File: src/rtl/alu_exec.sv
// alu_exec -- execute-stage ALU with a valid/ready handshake on both sides.
//
// Logic, add/sub, move and conditional-select ops complete in one cycle.
// Shifts (LSL/ASL/LSR/ASR) run iteratively, one bit per clock, so a shift by n
// presents its result n+1 cycles after accept. Shift by 0 completes in one cycle.
//
// Ports:
//   i_clk     clock, all state updates on the rising edge
//   i_rst     synchronous active-high reset
//   i_valid   op and operands present
//   o_ready   block accepts an op this cycle
//   i_alu_do  4-bit ALU_* op code
//   i_a       operand A
//   i_b       operand B / shift amount (low SHW bits)
//   o_valid   result available
//   i_ready   downstream accepts the result
//   o_result  result
//   o_flags   {Z,N,C,V} of the most recently completed op
module alu_exec #(
    parameter int WIDTH = 16,
    parameter int SHW   = 4
) (
    input  logic             i_clk,
    input  logic             i_rst,
    input  logic             i_valid,
    output logic             o_ready,
    input  logic [3:0]       i_alu_do,
    input  logic [WIDTH-1:0] i_a,
    input  logic [WIDTH-1:0] i_b,
    output logic             o_valid,
    input  logic             i_ready,
    output logic [WIDTH-1:0] o_result,
    output logic [3:0]       o_flags
);

    // ALU_* op codes shared with the decoder; 4'hC..4'hF are undefined.
    localparam logic [3:0] ALU_NOP = 4'h0;
    localparam logic [3:0] ALU_MOV = 4'h1;
    localparam logic [3:0] ALU_ADD = 4'h2;
    localparam logic [3:0] ALU_SUB = 4'h3;
    localparam logic [3:0] ALU_AND = 4'h4;
    localparam logic [3:0] ALU_OR  = 4'h5;
    localparam logic [3:0] ALU_XOR = 4'h6;
    localparam logic [3:0] ALU_LSL = 4'h7;
    localparam logic [3:0] ALU_LSR = 4'h8;
    localparam logic [3:0] ALU_ASR = 4'h9;
    localparam logic [3:0] ALU_ASL = 4'hA;
    localparam logic [3:0] ALU_CND = 4'hB;

    // Flag bit positions inside o_flags.
    localparam int FZ = 3;
    localparam int FN = 2;
    localparam int FC = 1;
    localparam int FV = 0;

    typedef enum logic [1:0] {
        S_IDLE,
        S_SHIFT,
        S_DONE
    } state_e;

    state_e           state_q;
    logic             valid_q;
    logic [WIDTH-1:0] result_q;
    logic [3:0]       flags_q;
    logic [WIDTH-1:0] sh_q;     // working value during an iterative shift
    logic [SHW-1:0]   cnt_q;    // shifts still to perform
    logic [3:0]       op_q;     // shift op latched at accept

    logic             accept;
    logic             is_shift;
    logic [SHW-1:0]   amt;
    logic [WIDTH-1:0] b_eff;
    logic [WIDTH:0]   sum;
    logic             upd_zn;
    logic [WIDTH-1:0] acc_res;
    logic [3:0]       acc_flags;
    logic [WIDTH-1:0] step_val;
    logic             step_c;

    assign o_valid  = valid_q;
    assign o_result = result_q;
    assign o_flags  = flags_q;

    always_comb begin
        o_ready = (state_q == S_IDLE) || ((state_q == S_DONE) && i_ready);
        accept  = i_valid && o_ready;
    end

    // Single-cycle datapath evaluated on the incoming op.
    always_comb begin
        amt      = i_b[SHW-1:0];
        is_shift = (i_alu_do == ALU_LSL) || (i_alu_do == ALU_ASL) ||
                   (i_alu_do == ALU_LSR) || (i_alu_do == ALU_ASR);
        // SUB is done as A + ~B + 1 so C is the inverted borrow.
        b_eff    = (i_alu_do == ALU_SUB) ? ~i_b : i_b;
        sum      = {1'b0, i_a} + {1'b0, b_eff} +
                   {{WIDTH{1'b0}}, (i_alu_do == ALU_SUB)};
        acc_res   = result_q;
        acc_flags = flags_q;
        upd_zn    = 1'b0;
        case (i_alu_do)
            ALU_MOV: begin
                acc_res = i_b;
                upd_zn  = 1'b1;
            end
            ALU_ADD, ALU_SUB: begin
                acc_res       = sum[WIDTH-1:0];
                acc_flags[FC] = sum[WIDTH];
                acc_flags[FV] = (i_a[WIDTH-1] == b_eff[WIDTH-1]) &&
                                (sum[WIDTH-1] != i_a[WIDTH-1]);
                upd_zn        = 1'b1;
            end
            ALU_AND: begin
                acc_res = i_a & i_b;
                upd_zn  = 1'b1;
            end
            ALU_OR: begin
                acc_res = i_a | i_b;
                upd_zn  = 1'b1;
            end
            ALU_XOR: begin
                acc_res = i_a ^ i_b;
                upd_zn  = 1'b1;
            end
            ALU_LSL, ALU_ASL, ALU_LSR, ALU_ASR: begin
                // Only the zero-amount case completes here; C is kept.
                acc_res       = i_a;
                acc_flags[FV] = 1'b0;
                upd_zn        = 1'b1;
            end
            ALU_CND: begin
                acc_res = flags_q[FZ] ? i_b : i_a;
            end
            default: begin
            end
        endcase
        if (upd_zn) begin
            acc_flags[FZ] = (acc_res == '0);
            acc_flags[FN] = acc_res[WIDTH-1];
        end
    end

    // One-bit shift step for the iterative path.
    always_comb begin
        step_val = sh_q;
        step_c   = 1'b0;
        case (op_q)
            ALU_LSL, ALU_ASL: begin
                step_val = {sh_q[WIDTH-2:0], 1'b0};
                step_c   = sh_q[WIDTH-1];
            end
            ALU_LSR: begin
                step_val = {1'b0, sh_q[WIDTH-1:1]};
                step_c   = sh_q[0];
            end
            ALU_ASR: begin
                step_val = {sh_q[WIDTH-1], sh_q[WIDTH-1:1]};
                step_c   = sh_q[0];
            end
            default: begin
            end
        endcase
    end

    always_ff @(posedge i_clk) begin
        if (i_rst) begin
            state_q  <= S_IDLE;
            valid_q  <= 1'b0;
            result_q <= '0;
            flags_q  <= '0;
            sh_q     <= '0;
            cnt_q    <= '0;
            op_q     <= '0;
        end else begin
            case (state_q)
                S_IDLE, S_DONE: begin
                    if (accept) begin
                        if (is_shift && (amt != '0)) begin
                            sh_q    <= i_a;
                            cnt_q   <= amt;
                            op_q    <= i_alu_do;
                            valid_q <= 1'b0;
                            state_q <= S_SHIFT;
                        end else begin
                            result_q <= acc_res;
                            flags_q  <= acc_flags;
                            valid_q  <= 1'b1;
                            state_q  <= S_DONE;
                        end
                    end else if (state_q == S_DONE && i_ready) begin
                        valid_q <= 1'b0;
                        state_q <= S_IDLE;
                    end
                end
                S_SHIFT: begin
                    sh_q  <= step_val;
                    cnt_q <= cnt_q - SHW'(1);
                    // Final step writes result and flags directly.
                    if (cnt_q == SHW'(1)) begin
                        result_q <= step_val;
                        flags_q  <= {(step_val == '0), step_val[WIDTH-1], step_c, 1'b0};
                        valid_q  <= 1'b1;
                        state_q  <= S_DONE;
                    end
                end
                default: begin
                    valid_q <= 1'b0;
                    state_q <= S_IDLE;
                end
            endcase
        end
    end

endmodule
File: config.mk
export PLATFORM = asap7
export DESIGN_NAME = alu_exec
export DESIGN_NICKNAME = d
export VERILOG_FILES = /design/src/rtl/alu_exec.sv
export SDC_FILE = /design/constraint.sdc
export NUM_CORES = 1
export LEC_CHECK = 0
export ABC_AREA = 1
export BUFFER_PORTS_ARGS = -buffer_cell BUFx3_ASAP7_75t_R
export CAP_MARGIN = 25
export CELL_PAD_IN_SITES_DETAIL_PLACEMENT = 0
export CELL_PAD_IN_SITES_GLOBAL_PLACEMENT = 1
export CORE_AREA = 1 1 15 15.2
export CORNER = TC
export DETAILED_ROUTE_END_ITERATION = 7
export DIE_AREA = 0 0 16 16.2
export PLACE_DENSITY = 0.8
export SLEW_MARGIN = 20
export SYNTH_ARGS = -nofsm -noshare
export SYNTH_HDL_FRONTEND = slang
export SYNTH_SLANG_ARGS = --single-unit
File: constraint.sdc
# times in ps, capacitances in fF
create_clock -name i_clk -period 590 [get_ports i_clk]
set_input_delay 118 -clock i_clk [delete_from_list [all_inputs] [get_ports i_clk]]
set_output_delay 118 -clock i_clk [all_outputs]
set_load 5 [all_outputs]
# --- Word-level counts from Yosys, hierarchy flattened ---
# Index checks and enable logic that the tools add are counted.
word_totals:
  ff_bits: 47
  in_bits: 40
  output_inout_bits: 22
  word_cells: 103
op_classes:
  add_sub_neg: 3
  n_eq_ne: 28
  muxes: 33
  bitwise: 4
  reduce_logical: 26
ops:
  columns: ["operator", "count"]
  rows:
  - ["2-to-1 mux 16 bit", 7]
  - ["case mux 16 bit (7 select lines)", 1]
  - ["case mux 16 bit (2 select lines)", 2]
  - ["case mux 16 bit (3 select lines)", 1]
  - ["zero test 16 bit", 2]
  - ["equality test 4 bit, second input constant", 7]
  - ["equality test 4 x 3 -> 1 bit, second input constant", 5]
  - ["2-to-1 mux 4 bit", 5]
  - ["adder 16 x 16 -> 17 bit", 1]
  - ["adder 17 x 1 -> 17 bit", 1]
  - ["AND 16 bit", 1]
  - ["inverter 16 bit", 1]
  - ["OR 16 bit", 1]
  - ["case mux 4 bit (2 select lines)", 2]
  - ["XOR 16 bit", 1]
  - ["AND reduction 5 bit", 3]
  - ["inequality test 2 bit, second input constant", 6]
  - ["2-to-1 mux 2 bit", 5]
  - ["OR reduction 10 bit", 1]
  - ["equality test 4 x 1 -> 1 bit, second input constant", 2]
  - ["equality test 4 x 2 -> 1 bit, second input constant", 2]
  - ["OR reduction 2 bit", 4]
  - ["2-to-1 mux 1 bit", 6]
  - ["inequality test 3 bit, second input constant", 2]
  - ["other kinds (16)", 25]

# --- Logic depth before layout (Yosys ltp) ---
# Gate-level depths: netlist of run 1.
logic_depth:
  ltp_word: 10
  ltp_mapped: 20
  ltp_nobuf: 19

# --- Least setup slack after synthesis of run 1 ---
# No wires, ideal clock.
synth_timing:
  path_kind: "input to register"
  from: "input i_alu_do[0]"
  to: "register flags_q[3], in the netlist o_flags[3]"
  setup_time_ps: 6.7
  t_arrival_ps: 486.0
  required_time_ps: 583.3
  setup_slack_ps: 97.2
  cell_stages: 20
  path_buffers: 2
  cell_sequence: "BUFx4f -> AND2x4 -> BUFx3 -> NAND3x1 -> NAND2x1 -> INVx1 -> FAx1 -> AOI22x1 -> NAND2x1 -> NOR2x1 -> OAI21x1 -> NOR2x1 -> NAND2x1 -> NOR2x1 -> NAND2x1 -> NOR3x1 -> NAND3x1 -> NOR2x1 -> NAND2x1 -> AOI21x1"
synth_via:
  elab_chain_cells: 10
  elab_cells_between_ends: 31
synth_lines:
  columns: ["element", "line_no", "source"]
  rows:
  - ["from (decl)", "27", "input logic [3:0] i_alu_do,"]
  - ["equality test 4 x 2 -> 1 bit", "96, 98, 102", null]
  - ["2-to-1 mux 16 bit", "96", "b_eff = (i_alu_do == ALU_SUB) ? ~i_b : i_b;"]
  - ["adder 16 x 16 -> 17 bit", "97", "sum = {1'b0, i_a} + {1'b0, b_eff} +"]
  - ["adder 17 x 1 -> 17 bit", "97", null]
  - ["case mux 16 bit (7 select lines)", "102", "case (i_alu_do)"]
  - ["zero test 16 bit", "139", "acc_flags[FZ] = (acc_res == '0);"]
  - ["2-to-1 mux 2 bit", "138", "if (upd_zn) begin"]
  - ["2-to-1 mux 4 bit", "179", "if (is_shift && (amt != '0)) begin"]
  - ["2-to-1 mux 4 bit", "178", "if (accept) begin"]
  - ["case mux 4 bit (2 select lines)", "176", "case (state_q)"]
  - ["to (signal assigned)", "187", "flags_q <= acc_flags;"]
  - ["to (signal assigned)", "202", "flags_q <= {(step_val == '0), step_val[WIDTH-1], step_c, 1'b0};"]
  - ["to (decl)", "65", "logic [3:0] flags_q;"]
# Several ways; a longest one is shown, not always the timed one. The select of a mux whose other input is x is not followed.
# A chain may end at the register's enable or synchronous reset.

# --- Worst setup path in the final report of run 1 ---
layout_timing:
  from: "input i_alu_do[1]"
  to: "register flags_q[3], in the netlist o_flags[3]"
# The elaborated chain is that of the path after synthesis.

==> out/metrics.csv, run 1 <==
stage,metric,value,unit
outcome,status,completed,
synthesis,synth.largest_area_cell,DFFHQNx1,
layout,final_common_cell,INVx1,
placed_design,dp_hpwl,1727,microns
power,power_frac_comb,0.539,
cts,cts.path.max_buffers,2,
route,drtIter0Drc,123,
synthesis,yosysSeqAreaShare,0.1582,
global_routing,grt_pass1_wl,3250,microns
cts,clk-insertion-delay-late,59,ps
cts,postCtsHoldBufs,0,
cts,clk_pin_slew,28,ps
power,switchingPower,0.1555,mW
sta,fin_crit,469.9,ps
setup_path,path_class,input pin to flop,
layout,mostFrequentLayoutCells,"INVx1 (131), NAND2x1 (113), BUFx3 (76), AOI21x1 (75), NOR2x1 (71)",
synthesis,syn_area_per_cell,0.1060,sq um
floorplan,ioPinCount,62,
sta,rsz0062_at_grt,no,
cts,cts_root_buf,BUFx4,
setup_path,crit_required,646,ps
layout,postLayoutCellArea,92.45,sq um
placed_design,io_buffer_count,61,
synthesis,synth_area_leaders,"DFFHQNx1 (16%), NAND2x1 (12%), AOI21x1 (10%)",
global_routing,grt_overflow,0,
synthesis,yosys_warnings,1,
power,report.power.total,0.3538,mW
floorplan,row_count,52,
synthesis,synth_top_flop_cell,DFFHQNx1,
sta,hold_slack,59.34,ps
power,p_leak,75.01,nW
floorplan,die_width,16,microns
setup_path,cp_max_fo,12,
power,p_clk_frac,0.143,
power,ir_drop,1.307,mV
power,swShare,0.4394,
cts,cts_buffers,5,
placed_design,place_area,91.72,sq um
cts,cts-resized-gates,0,
layout,drive_above_1_share,0.2400,
sta,slew_headroom,0.5196,
route,ant_nets,0,
floorplan,start_util,0.4336,
floorplan,die_area,259.2,sq um
cts,cts.sinks,46,
sta,fin_skew,4.140,ps
layout,nets,890,
power,p_per_area,3827,nW/um^2
setup_path,startpoint_type,input pin,
global_routing,grt_pass1_vias,6149,
synthesis,synth_fp_nets,841,
floorplan,dieHeight,16.20,microns
flow_run,maxCapViolCount,0,
synthesis,yosys.area.top_type_share,0.1582,
sta,setup_violations,0,
synthesis,syn_area,84.81,sq um
sta,drv_slew,0,
global_routing,grt_util_all_layers,0.09754,
route,vias,6968,
layout,nFillCells,1125,
layout,antenna_cells,0,
setup_path,critPathCaptureType,flop,
cts,cts_tree,built,
setup_path,cp.arrival,526,ps
sta,fin_setup_tns,0,ps
route,wl,2105,microns
route,detail_route.first_pass.iterations,4,
sta,max_freq,2128,MHz
synthesis,syn_inst,800,
synthesis,synth.distinct_cells,41,
sta,worstMarginPinSlew,153.7,ps
power,seqPwrFrac,0.317,
cts,htreeDepth,2,
cts,post_cts.repair.setup_buffers,0,
route,wl_per_cell,2.206,microns
placed_design,gp_congestion,0.5741,
floorplan,core_area,195.6,sq um
global_routing,grt_max_degree,32,
route,vias_per_cell,7.304,
layout,area_growth,9.008,%
sta,hold_violations,0,
sta,min_period_over_period,0.7965,
power,intPower,0.1983,mW
worst_hold_path,hold_path.class,flop to flop,
synthesis,synth_seq_cells,46,
route,drc,0,
synthesis,synthArstFlopShare,0,
==> state kept, by name, summed over array words and instances (netlist names) <==
signal / cells
sh_q: 16
state_q: 2
o_result: 16
o_flags: 4
cnt_q: 4
op_q: 4
==> Yosys cell counts (all sizes together), types with 17 or more instances <==
master    n
XOR2     17
OA211    18
DFFHQN   46
AO21     62
AOI22    18
NAND2   122
AND3     18
NOR2     76
BUF      34
AND2     36
OAI21    50
OA21     25
AOI21    75
INV     136
==> metal layers <==
metal / wire length, microns / GRT usage
M5: 24 / 0.009584
M6: 0 / 0
M3: 1039 / 0.2023
M2: 863 / 0.2375
M7: 0 / 0
M4: 178 / 0.01912
==> layout make-up <==
cell class | instances | area, sq um | share of cell area
inverters | 136 | 6.036 | 0.06529
clock inverters | 1 | 0.07290 | 0.0007885
multi-input cells | 584 | 62.59 | 0.6770
repair buffers | 76 | 6.648 | 0.07191
flip-flops and latches | 46 | 13.41 | 0.1451
well taps | 104 | 3.033 | 0.03280
clock buffers | 7 | 0.6561 | 0.007097
==> power groups by stage <==
| stage | registers [mW] | logic [mW] | clock network [mW] |
|---|---|---|---|
| after floorplan | 0.114 | 0.157 | 0 |
| after global placement | 0.116 | 0.190 | 0 |
| after detailed placement | 0.116 | 0.190 | 0 |
| after CTS | 0.112 | 0.191 | 0.0504 |
| after global routing | 0.113 | 0.199 | 0.0530 |
| final | 0.112 | 0.191 | 0.0507 |
==> final timing paths <==
path         cells past startpoint           to         from  slack, ps
min                              1  o_result[7]  o_result[7]         59
max                             20   o_flags[3]  i_alu_do[1]        120
min reg2reg                      1  o_result[7]  o_result[7]         59
max reg2reg                     11     sh_q[15]      op_q[1]        145
==> through the flow <==
step                cells  setup WS [ps]  utilization
finish                954          120.1       0.4726
CTS                   954          121.9       0.4726
floorplan             800          97.22            -
global route          954          104.3       0.4726
global placement      946          63.46       0.4689
detailed placement    946          59.55       0.4689
==> kinds of logic (layout without fill, tap and decap cells) <==
group / Yosys count / in the layout / share of synthesized area
adders and majority gates: 2 / 2 / 0.003954
DFF: 46 / 46 / 0.1582
and+or+nand+nor: 280 / 280 / 0.3144
buffers and inverters: 170 / 220 / 0.1038
AOI/OAI and AO/OA: 285 / 285 / 0.3870
xor gates and xnor gates: 17 / 17 / 0.03266
==> critical path, cell delays in order <==
cell and delay, ps:
BUFx3 24, AND2x4 29, BUFx3 37, NAND3x1 22, NAND2x1 20, INVx1 15, FAx1 32, INVx1 20
NOR2x1 15, OAI21x1 18, OAI21x1 27, INVx1 15, NAND2x1 14, NAND2x1 13, AOI21x1 20, NOR2x1 18
NAND3x1 21, NOR2x1 14, NAND2x1 15, AOI21x1 11
No activity file was read; power rests on OpenSTA's default activity.
==> inputs of run 2 (changes only) <==
ABC_AREA = 0   (was 1)
CORE_AREA = 1 1 15.6 15.8   (was 1 1 15 15.2)
DIE_AREA = 0 0 16.6 16.8   (was 0 0 16 16.2)
PLACE_DENSITY = 0.78   (was 0.8)
clock period = 450 ps   (was 590 ps; I/O delays follow)
==> out/metrics.csv, run 2 <==
stage,metric,value,unit
synthesis,synth_seq_cells,46,
floorplan,start_util,0.4344,
synthesis,synth.largest_area_cell,DFFHQNx1,
cts,cts.path.max_buffers,2,
sta,min_period_over_period,1.056,
global_routing,grt_pass1_wl,3678,microns
setup_path,cp_max_fo,4,
synthesis,synth_fp_nets,857,
setup_path,crit_required,499,ps
layout,nFillCells,1185,
placed_design,gp_congestion,0.5878,
cts,htreeDepth,2,
route,wl,2355,microns
synthesis,syn_area,92.00,sq um
cts,clk_pin_slew,29,ps
setup_path,path_class,input pin to flop,
layout,area_growth,15.58,%
cts,cts.sinks,46,
layout,drive_above_1_share,0.4762,
synthesis,synth_top_cells_by_count,"OA21x2 (75), INVx1 (72), NAND2x1 (65)",
sta,setup_violations,1,
sta,fin_skew,5.292,ps
route,ant_nets,0,
sta,drv_slew,0,
layout,nets,966,
layout,fin_cells,1034,
synthesis,synth.distinct_cells,48,
floorplan,die_width,16.60,microns
global_routing,grt_max_degree,35,
synthesis,yosysSeqAreaShare,0.1458,
setup_path,critPathCaptureType,flop,
layout,postLayoutCellArea,106.3,sq um
floorplan,row_count,54,
global_routing,grt_util_all_layers,0.1002,
placed_design,dp_hpwl,1878,microns
power,p_leak,95.78,nW
layout,final_util,0.5021,
setup_path,max_stage_delay,38,ps
global_routing,m4_usage,0.01544,
global_routing,grt_use_m3,0.2035,
global_routing,grt_util_m2,0.2468,
route,vias_per_cell,7.896,
placed_design,place_area,104.7,sq um
placed_design,io_buffer_count,61,
synthesis,yosys_warnings,1,
global_routing,grt_pass1_vias,7208,
sta,slew_headroom,0.4522,
layout,final_common_cell,BUFx3,
floorplan,ioPinCount,62,
floorplan,core_area,211.8,sq um
setup_path,cp.arrival,524,ps
synthesis,synthArstFlopShare,0,
sta,fin_crit,475.0,ps
cts,cts_root_buf,BUFx4,
worst_hold_path,hold_path.class,flop to flop,
global_routing,grt_overflow,0,
sta,rsz0062_at_grt,yes,
power,p_per_area,4364,nW/um^2
layout,mostFrequentLayoutCells,"BUFx3 (168), OA21x2 (75), INVx1 (72), NAND2x1 (65), AO21x1 (51)",
synthesis,syn_area_per_cell,0.1127,sq um
power,ir_drop,1.856,mV
power,report.power.total,0.4641,mW
layout,antenna_cells,0,
sta,fin_ws,-25.01,ps
placed_design,dp_slack,-114.7,ps
cts,cts_buffers,5,
synthesis,synthMostInstantiatedCell,OA21x2,
outcome,status,finished with violations,
route,vias,8164,
synthesis,synth_top_flop_cell,DFFHQNx1,
cts,postCtsHoldBufs,0,
floorplan,die_area,278.9,sq um
route,drc,0,
outcome,violations,negative setup slack,
flow_run,maxCapViolCount,0,
route,wl_per_cell,2.278,microns
sta,hold_slack,57.49,ps
sta,worstMarginPinSlew,175.3,ps
synthesis,syn_inst,816,
setup_path,startpoint_type,input pin,
sta,max_freq,2105,MHz
setup_path,slowest_stage,AND5x1,
cts,clk-insertion-delay-late,60,ps
route,drtIter0Drc,257,
global_routing,busiest_layer,M2,
cts,cts_tree,built,
placed_design,dp_cells,1024,
route,detail_route.first_pass.iterations,4,
floorplan,dieHeight,16.80,microns
synthesis,synth_area_leaders,"DFFHQNx1 (15%), OA21x2 (8.3%), NAND2x1 (6.2%)",
sta,fin_setup_tns,-25.01,ps
setup_path,crit_chain,"BUFx12f, AND2x4, AND2x4, XNOR2x2, FAx1, BUFx3, XNOR2x2, XNOR2x2, XNOR2x2, NAND2x1, AND4x1, AO21x1, AND5x1, AND5x1, AND5x1, OA21x2",
synthesis,yosys.area.top_type_share,0.1458,
setup_path,crit_top_cell,XNOR2x2,
sta,hold_violations,0,
-- run 2: cell count changes after synthesis, moves of 30 or more --
cell / change
BUFx2: +35
NOR2x1: -31
OA211x2: +30
OA21x2: +50
XNOR2x2: +32
NAND2x1: -48
INVx1: -59
OAI21x1: -32
AOI21x1: -63
-- run 2: critical path: cells and delay by family --
kind / cells / cell delay [ps]
AND/OR/NAND/NOR: 7 / 189
XOR/XNOR: 4 / 138
AO/OA/AOI/OAI: 2 / 41
buffers and inverters: 2 / 40
adder cells (fa/ha/maj): 1 / 23
-- run 2: area by class of cell --
type / count / area, sq um / area share
clock buffer: 7 / 0.6561 / 0.006170
timing repair buffer: 177 / 16.48 / 0.1549
multi-input combinational: 623 / 69.42 / 0.6528
inverter: 72 / 3.149 / 0.02962
sequential: 46 / 13.41 / 0.1261
clock inverter: 1 / 0.07290 / 0.0006856
tap: 108 / 3.149 / 0.02962
-- run 2: repair_timing --
item                       4_1_cts  5_1_grt
setup endpoints to repair        4        6
pin swaps                        8        7
hold endpoints to repair         0        0
gates resized for setup          6        6
setup buffers                    2        0
-- run 2: cells by family after synthesis --
group / after synthesis / synth area share
compound gates: 297 / 0.3914
fa+ha+maj: 3 / 0.005071
buf+inv: 147 / 0.09968
simple gates: 281 / 0.2846
flops: 46 / 0.1458
xor+xnor: 42 / 0.07338
-- run 2: power breakdown --
part	leakage, nW	internal (mW)	total, mW	switching, mW
clock	0.810	0.0255	0.0649	0.0394
sequential	10.3	0.134	0.143	0.00875
combinational	84.7	0.128	0.256	0.128
total	95.8	0.288	0.464	0.176
-- run 2: final timing paths --
check	to	startpoint	slack [ps]	depth (start not counted)
hold reg to reg	o_result[7]	o_result[7]	57	1
hold / removal	o_result[7]	o_result[7]	57	1
setup reg to reg	o_flags[3]	o_flags[3]	58	11
setup / recovery	o_flags[3]	i_alu_do[1]	-25	16
-- run 2: metal layers --
metal | wire length (microns) | vias to the layer above | part of all wire
M1 | - | 3180 | -
M2 | 915 | 4383 | 0.39
M3 | 1145 | 541 | 0.49
M4 | 236 | 60 | 0.10
M5 | 58 | 0 | 0.025
M6 | 0 | 0 | 0
M7 | 0 | - | 0
